File: src/rtl/mips_fetch.sv
// mips_fetch: MIPS instruction fetch unit. Issues credit-limited word fetches,
// buffers up to two returned instructions in order and flushes stale responses
// after a redirect.
module mips_fetch #(
   parameter logic [31:0] RESET_PC = 32'h0040_0000
) (
   input  logic        clock,
   input  logic        reset,
   input  logic        halt,
   input  logic        redirect,
   input  logic [31:0] redirect_pc,
   output logic        imem_req,
   output logic [31:0] imem_addr,
   input  logic        imem_rvalid,
   input  logic [31:0] imem_rdata,
   output logic        inst_valid,
   input  logic        inst_ready,
   output logic [5:0]  opcode,
   output logic [5:0]  funct,
   output logic [4:0]  rs,
   output logic [4:0]  rt,
   output logic [4:0]  rd,
   output logic [15:0] imm,
   output logic [31:0] inst_pc
);

   typedef enum logic [1:0] {
      StIdle,
      StRun,
      StFlush
   } state_t;

   state_t      state_q, state_d;
   logic [31:0] pc_q, pc_d;
   logic [1:0]  occ_q, occ_d;
   logic [1:0]  outst_q, outst_d;
   logic [1:0]  drop_q, drop_d;
   logic [31:0] word0_q, word0_d, word1_q, word1_d;
   logic [31:0] wpc0_q, wpc0_d, wpc1_q, wpc1_d;

   logic        credit;
   logic        resp_ok;
   logic        push;
   logic        pop;
   logic [31:0] resp_pc;
   logic [1:0]  outst_after_resp;

   // Request issue, response acceptance and buffer handshake decode
   always_comb begin
      credit     = ({1'b0, occ_q} + {1'b0, outst_q}) < 3'd2;
      imem_req   = (state_q == StRun) && !halt && !redirect && credit;
      imem_addr  = pc_q;
      // A response with nothing outstanding (e.g. one issued before reset) is stray
      resp_ok    = imem_rvalid && (outst_q != 2'd0) && (state_q != StIdle);
      push       = resp_ok && (state_q == StRun);
      inst_valid = (occ_q != 2'd0);
      pop        = inst_valid && inst_ready;
      // Responses are in order and the PC advanced once per request, so the
      // oldest outstanding request sits outst_q words behind the PC.
      resp_pc    = pc_q - {28'd0, outst_q, 2'b00};
      outst_after_resp = outst_q - {1'b0, resp_ok};
   end

   // Next-state: PC, credit counters, instruction buffer and fetch FSM
   always_comb begin
      state_d = state_q;
      pc_d    = pc_q;
      occ_d   = occ_q;
      outst_d = outst_after_resp + {1'b0, imem_req};
      drop_d  = drop_q;
      word0_d = word0_q;
      word1_d = word1_q;
      wpc0_d  = wpc0_q;
      wpc1_d  = wpc1_q;

      if (imem_req) begin
         pc_d = pc_q + 32'd4;
      end

      unique case ({push, pop})
         2'b10: begin
            if (occ_q == 2'd0) begin
               word0_d = imem_rdata;
               wpc0_d  = resp_pc;
            end else begin
               word1_d = imem_rdata;
               wpc1_d  = resp_pc;
            end
            occ_d = occ_q + 2'd1;
         end
         2'b01: begin
            word0_d = word1_q;
            wpc0_d  = wpc1_q;
            occ_d   = occ_q - 2'd1;
         end
         2'b11: begin
            if (occ_q == 2'd1) begin
               word0_d = imem_rdata;
               wpc0_d  = resp_pc;
            end else begin
               word0_d = word1_q;
               wpc0_d  = wpc1_q;
               word1_d = imem_rdata;
               wpc1_d  = resp_pc;
            end
         end
         default: ;
      endcase

      unique case (state_q)
         StIdle:  state_d = StRun;
         StRun:   ;
         StFlush: begin
            if (resp_ok) begin
               drop_d = drop_q - 2'd1;
               if (drop_q == 2'd1) begin
                  state_d = StRun;
               end
            end
         end
         default: state_d = StIdle;
      endcase

      // Redirect overrides everything: same-cycle push/pop are discarded and
      // every request still in flight becomes a response to drop.
      if (redirect) begin
         pc_d    = redirect_pc & 32'hFFFF_FFFC;
         occ_d   = 2'd0;
         outst_d = outst_after_resp;
         drop_d  = outst_after_resp;
         state_d = (outst_after_resp != 2'd0) ? StFlush : StRun;
      end
   end

   // Head-entry field slices, forced to zero while the buffer is empty
   always_comb begin
      opcode  = '0;
      funct   = '0;
      rs      = '0;
      rt      = '0;
      rd      = '0;
      imm     = '0;
      inst_pc = '0;
      if (inst_valid) begin
         opcode  = word0_q[31:26];
         rs      = word0_q[25:21];
         rt      = word0_q[20:16];
         rd      = word0_q[15:11];
         funct   = word0_q[5:0];
         imm     = word0_q[15:0];
         inst_pc = wpc0_q;
      end
   end

   // State registers with synchronous active-low reset
   always_ff @(posedge clock) begin
      if (!reset) begin
         state_q <= StIdle;
         pc_q    <= RESET_PC;
         occ_q   <= 2'd0;
         outst_q <= 2'd0;
         drop_q  <= 2'd0;
         word0_q <= '0;
         word1_q <= '0;
         wpc0_q  <= '0;
         wpc1_q  <= '0;
      end else begin
         state_q <= state_d;
         pc_q    <= pc_d;
         occ_q   <= occ_d;
         outst_q <= outst_d;
         drop_q  <= drop_d;
         word0_q <= word0_d;
         word1_q <= word1_d;
         wpc0_q  <= wpc0_d;
         wpc1_q  <= wpc1_d;
      end
   end

endmodule

File: config.mk
export PLATFORM = ihp-sg13g2
export DESIGN_NAME = mips_fetch
export DESIGN_NICKNAME = d
export VERILOG_FILES = /design/src/rtl/mips_fetch.sv
export SDC_FILE = /design/constraint.sdc
export NUM_CORES = 1
export LEC_CHECK = 0
export BUFFER_PORTS_ARGS = -buffer_cell sg13g2_buf_2
export CAP_MARGIN = 30
export CORE_MARGIN = 30
export CORE_UTILIZATION = 52
export DETAILED_ROUTE_END_ITERATION = 16
export GPL_TIMING_DRIVEN = 0
export PLACE_DENSITY = 0.79
export SYNTH_ARGS = -nofsm -noshare
export SYNTH_HDL_FRONTEND = slang
export SYNTH_SLANG_ARGS = --single-unit
export TNS_END_PERCENT = 20
File: constraint.sdc
create_clock -name clock -period 1.5 [get_ports clock]
set_clock_uncertainty 0.1 [all_clocks]
set_input_delay 0.075 -clock clock [delete_from_list [all_inputs] [get_ports clock]]
set_output_delay 0.075 -clock clock [all_outputs]
set_load 0.005 [all_outputs]
File: ihp-sg13g2_excerpts/config.mk
# Excerpt of ihp-sg13g2/config.mk
# A value set with ?= is a default, which the design's own settings replace.
export DONT_USE_CELLS += \
sg13g2_lgcp_1 \
sg13g2_sighold \
sg13g2_slgcp_1 \
sg13g2_dfrbp_2
export IO_PLACER_V ?= Metal2
export IO_PLACER_H ?= Metal3
export MIN_ROUTING_LAYER    ?= Metal2
export MAX_ROUTING_LAYER    ?= Metal5
File: ihp-sg13g2_excerpts/tech.lef
# Excerpt of ihp-sg13g2/lef/sg13g2_tech.lef
LAYER Metal1
  TYPE ROUTING ;
  DIRECTION HORIZONTAL ;
  PITCH 0.42 ;
  WIDTH 0.16 ;
END Metal1
LAYER Metal2
  TYPE ROUTING ;
  DIRECTION VERTICAL ;
  PITCH 0.48 ;
  WIDTH 0.20 ;
END Metal2
LAYER Metal3
  TYPE ROUTING ;
  DIRECTION HORIZONTAL ;
  PITCH 0.42 ;
  WIDTH 0.20 ;
END Metal3
LAYER Metal4
  TYPE ROUTING ;
  DIRECTION VERTICAL ;
  PITCH 0.48 ;
  WIDTH 0.20 ;
END Metal4
LAYER Metal5
  TYPE ROUTING ;
  DIRECTION HORIZONTAL ;
  PITCH 0.42 ;
  WIDTH 0.20 ;
END Metal5
# Excerpt of ihp-sg13g2/lef/sg13g2_stdcell.lef
SITE CoreSite
  CLASS CORE ;
  SIZE 0.48 BY 3.78 ;
END CoreSite
File: ihp-sg13g2_excerpts/setRC.tcl
# Excerpt of ihp-sg13g2/setRC.tcl
# kohm/um and pF/um, for estimates until the routed wires are extracted.
set_layer_rc -layer Metal2 -resistance 2.53519E-03 -capacitance 1.69121E-04
set_layer_rc -layer Metal3 -resistance 1.54329E-03 -capacitance 1.82832E-04
set_layer_rc -layer Metal4 -resistance 6.31424E-04 -capacitance 1.66454E-04
set_layer_rc -layer Metal5 -resistance 6.84051E-04 -capacitance 8.57431E-05
set_wire_rc -signal -resistance 2.07259E-03 -capacitance 1.73072E-04
set_wire_rc -clock -resistance 2.48603E-03 -capacitance 1.44812E-04
File: ihp-sg13g2_excerpts/cells.lib
/* Parts of the Liberty data used for synthesis and timing (excerpt, values as in the source). It
   holds, for a selection of cell families, the type with the most instances after synthesis of the
   first run. It also covers part of the worst setup path after layout of the first run. Delay
   tables are given for some arcs of that path, cut to the rows and columns near its slews and
   loads. The other tables are samples, cut to their first index points. Everything else is left
   out. */
/* ihp-sg13g2/lib/sg13g2_stdcell_typ_1p20V_25C.lib */
library (sg13g2_stdcell_typ_1p20V_25C) {
  delay_model : table_lookup;
  capacitive_load_unit (1,pf);
  leakage_power_unit : "1pW";
  time_unit : "1ns";
  voltage_unit : "1V";
  nom_temperature : 25;
  nom_voltage : 1.2;
  operating_conditions (sg13g2_stdcell_typ_1p20V_25C) {
    process : 1;
    temperature : 25;
    voltage : 1.2;
  }
  lu_table_template (TIMING_DELAY_7x7ds1) {
    variable_1 : input_net_transition;
    variable_2 : total_output_net_capacitance;
  }
  power_lut_template (passive_POWER_7x1ds1) {
    variable_1 : input_transition_time;
  }
  cell (sg13g2_a21oi_1) {
    area : 9.072;
    pin (Y) {
      direction : "output";
      function : "!((A1*A2)+B1)";
      timing () {
        related_pin : "A1";
        timing_sense : negative_unate;
        timing_type : combinational;
        cell_rise (TIMING_DELAY_7x7ds1) {
          index_1 ("0.0186, 0.0966");
          index_2 ("0.001, 0.0234");
          values ( \
            "0.0469102, 0.178703", \
            "0.0726478, 0.211162" \
          );
        }
      }
    }
    pin (A1) {
      direction : "input";
      capacitance : 0.00301392;
    }
    pin (A2) {
      direction : "input";
      capacitance : 0.00304949;
    }
    pin (B1) {
      direction : "input";
      capacitance : 0.00287829;
    }
  }
  cell (sg13g2_buf_2) {
    area : 9.072;
    pin (X) {
      direction : "output";
      function : "A";
      timing () {
        related_pin : "A";
        timing_sense : positive_unate;
        timing_type : combinational;
        cell_rise (TIMING_DELAY_7x7ds1) {
          index_1 ("0.0186, 0.0966, 0.174, 0.3294");
          index_2 ("0.001, 0.0468");
          values ( \
            "0.0560683, 0.126202", \
            "0.0935084, 0.164723", \
            "0.117733, 0.190429", \
            "0.152792, 0.229717" \
          );
        }
      }
    }
    pin (A) {
      direction : "input";
      capacitance : 0.00261926;
    }
  }
  cell (sg13g2_dfrbpq_1) {
    area : 48.9888;
    cell_leakage_power : 510.516;
    pin (Q) {
      direction : "output";
      function : "IQ";
    }
    pin (CLK) {
      direction : "input";
      capacitance : 0.00276968;
      internal_power () {
        rise_power (passive_POWER_7x1ds1) {
          index_1 ("0.0186, 0.0966");
          values ( \
            "0.0110468, 0.0106605" \
          );
        }
      }
    }
    pin (D) {
      direction : "input";
      capacitance : 0.00141962;
    }
    pin (RESET_B) {
      direction : "input";
      capacitance : 0.00508666;
    }
    ff (IQ,IQN) {
      clear : "RESET_B'";
      clocked_on : "CLK";
      next_state : "D";
    }
  }
  cell (sg13g2_dfrbpq_2) {
    area : 50.8032;
    pin (Q) {
      direction : "output";
      function : "IQ";
      timing () {
        related_pin : "CLK";
        timing_sense : non_unate;
        timing_type : rising_edge;
        cell_fall (TIMING_DELAY_7x7ds1) {
          index_1 ("0.0186, 0.0966, 0.174");
          index_2 ("0.001, 0.0468");
          values ( \
            "0.166796, 0.229169", \
            "0.204373, 0.266674", \
            "0.229688, 0.291984" \
          );
        }
      }
    }
    pin (CLK) {
      direction : "input";
      capacitance : 0.00277906;
    }
    pin (D) {
      direction : "input";
      capacitance : 0.00142328;
    }
    pin (RESET_B) {
      direction : "input";
      capacitance : 0.00513072;
    }
    ff (IQ,IQN) {
      clear : "RESET_B'";
      clocked_on : "CLK";
      next_state : "D";
    }
  }
  cell (sg13g2_nand4_1) {
    area : 10.8864;
    pin (Y) {
      direction : "output";
      function : "!(A*B*C*D)";
      timing () {
        related_pin : "B";
        timing_sense : negative_unate;
        timing_type : combinational;
        cell_fall (TIMING_DELAY_7x7ds1) {
          index_1 ("0.0966, 0.174, 0.3294");
          index_2 ("0.001, 0.0234");
          values ( \
            "0.0971045, 0.281225", \
            "0.115536, 0.311595", \
            "0.142168, 0.366828" \
          );
        }
      }
    }
    pin (A) {
      direction : "input";
      capacitance : 0.00287103;
    }
    pin (B) {
      direction : "input";
      capacitance : 0.00301034;
    }
    pin (C) {
      direction : "input";
      capacitance : 0.00302907;
    }
    pin (D) {
      direction : "input";
      capacitance : 0.00299934;
    }
  }
  cell (sg13g2_nor2_1) {
    area : 7.2576;
    cell_leakage_power : 82.9235;
    pin (Y) {
      direction : "output";
      function : "!(A+B)";
    }
    pin (A) {
      direction : "input";
      capacitance : 0.00304068;
    }
    pin (B) {
      direction : "input";
      capacitance : 0.00291906;
    }
  }
  cell (sg13g2_nor4_2) {
    area : 21.7728;
    pin (Y) {
      direction : "output";
      function : "!(A+B+C+D)";
      timing () {
        related_pin : "C";
        timing_sense : negative_unate;
        timing_type : combinational;
        cell_rise (TIMING_DELAY_7x7ds1) {
          index_1 ("0.0186, 0.0966");
          index_2 ("0.001, 0.0468, 0.078");
          values ( \
            "0.0914896, 0.366506, 0.550948", \
            "0.115165, 0.392629, 0.577629" \
          );
        }
      }
    }
    pin (A) {
      direction : "input";
      capacitance : 0.00575888;
    }
    pin (B) {
      direction : "input";
      capacitance : 0.00571716;
    }
    pin (C) {
      direction : "input";
      capacitance : 0.00567206;
    }
    pin (D) {
      direction : "input";
      capacitance : 0.00553397;
    }
  }
  cell (sg13g2_o21ai_1) {
    area : 9.072;
    cell_leakage_power : 126.64;
    pin (Y) {
      direction : "output";
      function : "!((A1+A2)*B1)";
      timing () {
        related_pin : "A1";
        timing_sense : negative_unate;
        timing_type : combinational;
        cell_fall (TIMING_DELAY_7x7ds1) {
          index_1 ("0.0186, 0.0966");
          index_2 ("0.001, 0.0234");
          values ( \
            "0.0463427, 0.141384", \
            "0.0732122, 0.176555" \
          );
        }
      }
    }
    pin (A1) {
      direction : "input";
      capacitance : 0.00337155;
    }
    pin (A2) {
      direction : "input";
      capacitance : 0.0033406;
    }
    pin (B1) {
      direction : "input";
      capacitance : 0.00320963;
    }
  }
}
== The excerpt's cells in the synthesized netlist of the first run ==
{| class="wikitable"
|+ Cells by type
! cell type !! number !! area (sq um)
|-
| dfrbpq_1 || 162 || 7936.2
|-
| nor2_1 || 126 || 914.5
|-
| o21ai_1 || 119 || 1079.6
|-
| a21oi_1 || 108 || 979.8
|-
| buf_2 || 34 || 308.4
|-
| nand4_1 || 14 || 152.4
|-
| nor4_2 || 5 || 108.9
|-
| types not in the excerpt (31) || 538 || 5484.4
|-
| all cells || 1106 || 16964.1
|}

== Cell delays on the worst setup path of the routed design of the first run ==
With extracted wires. A load is pins plus wire; the timer also models wire resistance, so a delay can differ from the table's value at that load.

* Kind: reg2reg
* Launch clock arrival: 0.3680 ns

{| class="wikitable"
|+ Arcs
! cell type !! pins !! transitions !! wire delay to the input (ns) !! input slew (ns) !! fanout !! output load (pF) !! arc delay (ns) !! arrival at the output (ns)
|-
| dfrbpq_2 || CLK to Q || rise to fall || 0.0000 || 0.0265 || 2 || 0.0154 || 0.1902 || 0.5581
|-
| buf_8 || A to X || fall to fall || 0.0002 || 0.0366 || 3 || 0.0225 || 0.0792 || 0.6376
|-
| nor4_2 || B to Y || fall to rise || 0.0002 || 0.0242 || 3 || 0.0183 || 0.2121 || 0.8499
|-
| nand4_1 || B to Y || rise to fall || 0.0004 || 0.2082 || 1 || 0.0041 || 0.1497 || 1.0000
|-
| buf_2 || A to X || fall to fall || 0.0000 || 0.1035 || 2 || 0.0108 || 0.1129 || 1.1130
|-
| or4_2 || D to X || fall to fall || 0.0002 || 0.0316 || 2 || 0.0173 || 0.2284 || 1.3416
|-
| nor4_2 || C to Y || fall to rise || 0.0002 || 0.0736 || 2 || 0.0119 || 0.1740 || 1.5158
|-
| buf_2 || A to X || rise to rise || 0.0001 || 0.1587 || 2 || 0.0114 || 0.1293 || 1.6452
|-
| o21ai_1 || A1 to Y || rise to fall || 0.0002 || 0.0395 || 1 || 0.0078 || 0.0828 || 1.7282
|-
| a21oi_1 || A1 to Y || fall to rise || 0.0001 || 0.0640 || 1 || 0.0056 || 0.0898 || 1.8181
|}

* Data arrival time: 1.8182 ns
* Data required time: 1.6356 ns
* Slack: -0.1826 ns

==> flow_summary.yaml, run 1 <==
placement:
  port_buffers: 169
  place_congestion: 0.555
  place_inst: 1519
  placed_area_sq_mm: 0.0203
  dpl.hpwl_mm: 38.1
synth:
  synth_largest_area_cell: "dfrbpq_1"
  synth-compound-area-share_pct: 15.0
  syn_area_sq_mm: 0.0170
  ys_warn_count: 1
  synth_top_area_share_pct: 46.8
  synthFlopType: "dfrbpq_1"
  synth_mux_area_share_pct: 4.08
  synth_xor_xnor_area_share_pct: 2.48
  ys_types: 38
  ys_ff_latch: 162
  syn_inst: 1106
  synth_comb_area_leader: "simple AND/OR/NAND/NOR gates"
  yosysSeqAreaShare_pct: 46.8
  syn_avg_cell_area_sq_um: 15.3
  synthSimpleGateAreaFrac_pct: 23.7
  synth_top_cells_by_area: "dfrbpq_1 (47%), o21ai_1 (6.4%), a21oi_1 (5.8%)"
detailed_routing:
  drt-pass1-iter-count: 4
  route.detailed.drc: 0
  wl_per_cell_um: 32.6
  viasPerCell: 6.21
  drt-total-wl_mm: 55.7
  ant_nets: 0
  drtIter0Drc: 902
  vias: 10599
cts:
  cts_max_path_buffers: 3
  root_buffer: "buf_8"
  cts-buffers-inserted: 49
  clk_latency_ps: 370
  clock-sinks: 162
  cts_tree: "done"
  htreeDepth: 5
  clk_pin_slew_ps: 30
timing:
  period_needed_ps: 1680
  rsz0062_at_grt: "yes"
  maxSlewViolCount: 0
  worst_slack_ps: -183
  hold_viol_final: 0
  tightest_slew_ps: 349
  fmax_mhz: 594
  setup_viol: 98
  whs_ps: 14.6
  post-route-period-util_pct: 112
  max_slew_margin_pct: 86.1
  fanout_violations: 1
setup_path:
  required_ps: 1640
  reg2reg_from: "imem_addr[12]$_SDFFE_PN0P_"
  worstSetupEndpointType: "flop"
  r2r-end: "wpc1_q[30]$_SDFFE_PN0P_"
  r2r_cells: 9
  arrival_ps: 1820
  critical_path_class: "reg2reg"
  cp_max_fo: 3
  start_kind: "flop"
  r2r_setup_slack_ps: -180
layout:
  fin_nets: 1778
  fin_cells: 1708
  antennaDiodeCount: 0
  drive_above_1_share_pct: 26.1
  multi_input_area_sq_mm: 0.00798
  fillCellCount: 1219
  area_growth_pct: 47.4
  regArea_sq_mm: 0.00797
  fin_area_sq_mm: 0.0250
floorplanning:
  ios: 179
  row_count: 47
  die_area_sq_mm: 0.0579
  die_h_um: 241
  start_util_pct: 53.0
  taps: 0
  die_width_um: 241
  core-area_sq_mm: 0.0320
job:
  maxCapViolCount: 0
pwr:
  p_per_area_mw_per_mm2: 465
  peakVddDrop_mv: 15.3
  p_leak_nw: 675
outcome:
  status: "finished, violations left"
  violations: "fanout limit, setup timing"
grt:
  grt_max_degree: 17
  grt_pass1_vias: 10067
  grt_first_pass_wirelength_mm: 75.2
  grt_util_all_layers_pct: 11.5
  gr-total-overflow: 0
  antenna_found_initial: 0
min_path:
  min_path_type: "in2reg"
  hp-start: "reset"
  min_to: "imem_addr[31]$_SDFFE_PN0P_"
  worstHoldPathCells: 3
-- where the power goes --
part           internal, mW  switching, mW  total (mW)
Sequential             5.95         0.0494        6.00
Clock                  3.17           1.52        4.68
Combinational         0.433          0.506       0.939
-- flip-flops by register name (all words and copies together), names as in the netlist --
register and flops:
word0_q 32, word1_q 32, imem_addr 30, wpc0_q 30
wpc1_q 30, drop_q 2, occ_q 2, outst_q 2
state_q 2
-- cells by family after synthesis --
kind of cell	count (synthesis)
AND/OR/NAND/NOR	461
AO/OA/AOI/OAI	265
flip-flops	162
buffers and inverters	149
multiplexers	38
XOR/XNOR	29
other	2
-- metal layers --
layer   routed length, um  track usage [%]  up-vias
Metal4               5170            0.996       19
Metal5                264                0        -
Metal1                  -                -     4943
Metal2              26900             28.0     4977
Metal3              23300             18.2      660
-- worst max-delay path, cell delays in order (launching register included) --
cell and delay [ps]:
dfrbpq_2 190, buf_8 80, nor4_2 210, nand4_1 150, buf_2 110, or4_2 230, nor4_2 170, buf_2 130
o21ai_1 80, a21oi_1 90
-- cells in the mapped netlist (7+ instances only) --
cell	count
a221oi_1	15
a21oi_1	108
buf_1	72
nand2_1	79
and2_1	95
buf_4	18
nand2b_1	8
nor2b_1	9
inv_1	20
and4_1	8
nor2_1	126
mux2_1	37
a21o_1	8
xnor2_1	22
o21ai_1	119
buf_2	34
nand3_1	30
a22oi_1	15
xor2_1	7
nand4_1	14
nor4_1	11
nor3_1	56
dfrbpq_1	162
-- layout make-up --
type,count,share of cell area (%)
Multi-Input combinational cell,793,31.9
Sequential cell,162,31.9
Timing Repair Buffer,402,19.1
Clock buffer,49,6.01
Buffer,114,5.85
Tie cell,166,4.82
Inverter,20,0.464
Clock inverter,2,0.0435
-- metrics by stage --
step	TNS (ps)	power (mW)	setup WS, ps	utilization, %
global route	-11710	11.9	-241	78.2
detailed placement	-67680	6.70	-686	63.4
finish	-6510	11.6	-183	78.2
global placement	-10640	6.65	-243	61.6
floorplan	0	6.42	4.27	-
CTS	-1450	11.5	-93.0	75.4
-- how the worst max path moves through the flow --
stage                               startpoint                 endpoint  cells past startpoint
finish              imem_addr[12]$_SDFFE_PN0P_  wpc1_q[30]$_SDFFE_PN0P_                      9
global route        imem_addr[12]$_SDFFE_PN0P_  wpc0_q[15]$_SDFFE_PN0P_                      8
CTS                 imem_addr[10]$_SDFFE_PN0P_  wpc1_q[31]$_SDFFE_PN0P_                      7
detailed placement       occ_q[0]$_SDFFE_PP0P_  wpc1_q[21]$_SDFFE_PN0P_                     13
global placement     imem_addr[9]$_SDFFE_PN0P_  wpc1_q[31]$_SDFFE_PN0P_                      7
floorplan            imem_addr[9]$_SDFFE_PN0P_  wpc1_q[31]$_SDFFE_PN0P_                      7
-- layout by cell type, fill, tap and decap left out, types with 26 or more instances in the layout --
cell type and n:
buf_2 214, tiehi 162, dfrbpq_1 145, buf_1 144, o21ai_1 119, nor2_1 105
a21oi_1 97, and2_1 91, buf_8 90, nand2_1 76, dlygate4sd3_1 67, nor3_1 45
mux2_1 37, nand3_1 30, buf_16 26
-- repair_timing --
item,4_1_cts,5_1_grt
setup buffers,47,41
gates resized for setup,193,110
hold buffers,67,0
endpoints found under the hold margin,100,0
pin swaps,43,79
setup endpoints to repair,229,186
(Power assumes the default switching activity.)
==> inputs of run 2 (changes only) <==
--- a/config.mk
+++ b/config.mk
@@ -11,6 +11,7 @@
 export CORE_UTILIZATION = 52
 export DETAILED_ROUTE_END_ITERATION = 16
 export GPL_TIMING_DRIVEN = 0
+export HOLD_SLACK_MARGIN = 0.03
 export PLACE_DENSITY = 0.79
 export SYNTH_ARGS = -nofsm -noshare
 export SYNTH_HDL_FRONTEND = slang
==> flow_summary.yaml, run 2 (synthesis gave the netlist of run 1 again) <==
timing:
  setup_viol: 93
  rsz0062_at_grt: "yes"
  maxSlewViolCount: 0
  fmax_mhz: 599
  worst_slack_ps: -170
  tns_ps: -4950
  tightest_slew_ps: 352
  max_slew_margin_pct: 86.0
  hold_viol_final: 0
  fanout_violations: 1
  post-route-period-util_pct: 111
  period_needed_ps: 1670
setup_path:
  worstSetupEndpointType: "flop"
  cp_slowest_cell: "dfrbpq_1"
  crit_family: "simple AND/OR/NAND/NOR gates"
  crit_chain: "and4_2 > nand4_1 > buf_2 > nor4_2 > nand3_1 > and4_1 > or3_1"
  required_ps: 1660
  cp_max_fo: 6
  start_kind: "flop"
  max_stage_delay_ps: 300
  cp_num_buf_inv: 1
  arrival_ps: 1830
  critical_path_class: "reg2reg"
pwr:
  p_seq_share_pct: 51.7
  swShare_pct: 17.7
  switching_power_mw: 2.06
  p_leak_nw: 675
  pwr-share-comb_pct: 8.1
  clock_power_share_pct: 40.2
  internal_power_mw: 9.55
  p_per_area_mw_per_mm2: 465
  peakVddDrop_mv: 10.6
grt:
  antenna_found_initial: 0
  grt_pass1_vias: 10071
  grt_max_degree: 17
  grt_first_pass_wirelength_mm: 75.2
  grt_util_all_layers_pct: 11.5
  gr-total-overflow: 0
cts:
  clk_pin_slew_ps: 30
  cts_tree: "done"
  clock-sinks: 162
  root_buffer: "buf_8"
  htreeDepth: 5
  cts-buffers-inserted: 49
  cts_max_path_buffers: 3
  clk_latency_ps: 370
floorplanning:
  taps: 0
  die_h_um: 241
  die_area_sq_mm: 0.0579
  start_util_pct: 53.0
  die_width_um: 241
  ios: 179
  row_count: 47
  core-area_sq_mm: 0.0320
layout:
  layout_commonest_cell: "buf_2"
  final_core_util_pct: 78.1
  antennaDiodeCount: 0
  layout_common_cells: "buf_2 (214), tiehi (162), dfrbpq_1 (145)"
  fin_nets: 1777
  regArea_sq_mm: 0.00797
  fillCellCount: 1235
  drive_above_1_share_pct: 26.1
  area_growth_pct: 47.1
  top_regs: "word0_q (32), word1_q (32)"
  multi_input_area_sq_mm: 0.00798
placement:
  place_congestion: 0.555
  pre_cts_slack_ps: -686
  dpl.hpwl_mm: 38.1
  port_buffers: 169
detailed_routing:
  route.detailed.drc: 0
  drt-total-wl_mm: 55.3
  ant_nets: 0
  drtIter0Drc: 776
  wl_per_cell_um: 32.4
  viasPerCell: 6.23
  drt-pass1-iter-count: 4
  vias: 10643
outcome:
  violations: "fanout limit, setup timing"
  status: "finished, violations left"
min_path:
  min_path_type: "in2reg"
job:
  maxCapViolCount: 0
run 2: layer usage:
metal	global-route usage, %	up-vias	wire length (um)
Metal5	0	-	32
Metal4	1.00	8	5530
Metal3	18.1	700	23200
Metal2	28.0	4985	26600
Metal1	-	4950	-
run 2: final cells by class:
type	instances	area share [%]
buffer	114	5.77
clock buffer	49	6.03
clock inverter	2	0.0436
inverter	20	0.465
multi-input combinational	793	32.0
sequential	162	31.9
tie	166	4.83
timing repair buffer	401	19.0
run 2: worst min-delay path: stages:
cell	delay, ps
buf_1	80
inv_1	40
buf_1	140
buf_1	140
nor3_1	50
run 2: power groups by stage:
| stage | clock (mW) | sequential, mW | combinational [mW] |
|---|---|---|---|
| 2_1_floorplan | 0 | 6.02 | 0.399 |
| 3_3_place_gp | 0 | 6.03 | 0.620 |
| 3_5_place_dp | 0 | 6.03 | 0.673 |
| 4_1_cts | 4.65 | 5.99 | 0.831 |
| 5_1_grt | 4.87 | 6.01 | 1.00 |
| 6_report | 4.67 | 6.00 | 0.937 |
run 2: path summary, 6_finish.rpt:
path	startpoint	slack (ps)	end	cells after the start
worst max-delay path	imem_addr[17]$_SDFFE_PN0P_	-170	imem_addr[31]$_SDFFE_PN0P_	7
worst min-delay path	reset	100	word0_q[1]$_SDFFE_PN0P_	5
worst max register to register	imem_addr[17]$_SDFFE_PN0P_	-170	imem_addr[31]$_SDFFE_PN0P_	7
worst min register to register	wpc0_q[5]$_SDFFE_PN0P_	190	wpc0_q[5]$_SDFFE_PN0P_	2
run 2: through the flow:
| step | hold slack, ps | cells | power [mW] | instance area [sq um] |
|---|---|---|---|---|
| 2_1_floorplan | 80.8 | 1270 | 6.42 | 18200 |
| 3_3_place_gp | 153 | 1439 | 6.65 | 19700 |
| 3_5_place_dp | 157 | 1519 | 6.70 | 20300 |
| 4_1_cts | 81.2 | 1673 | 11.5 | 24100 |
| 5_1_grt | 125 | 1707 | 11.9 | 25000 |
| 6_report | 98.9 | 1707 | 11.6 | 25000 |
run 2: what timing repair did:
action	4_1_cts	5_1_grt
gates cloned	0	0
setup buffers	47	40
setup endpoints to repair	229	184
hold buffers	67	0
endpoints found under the hold margin	102	0
resized for setup	193	110
pin swaps	43	78
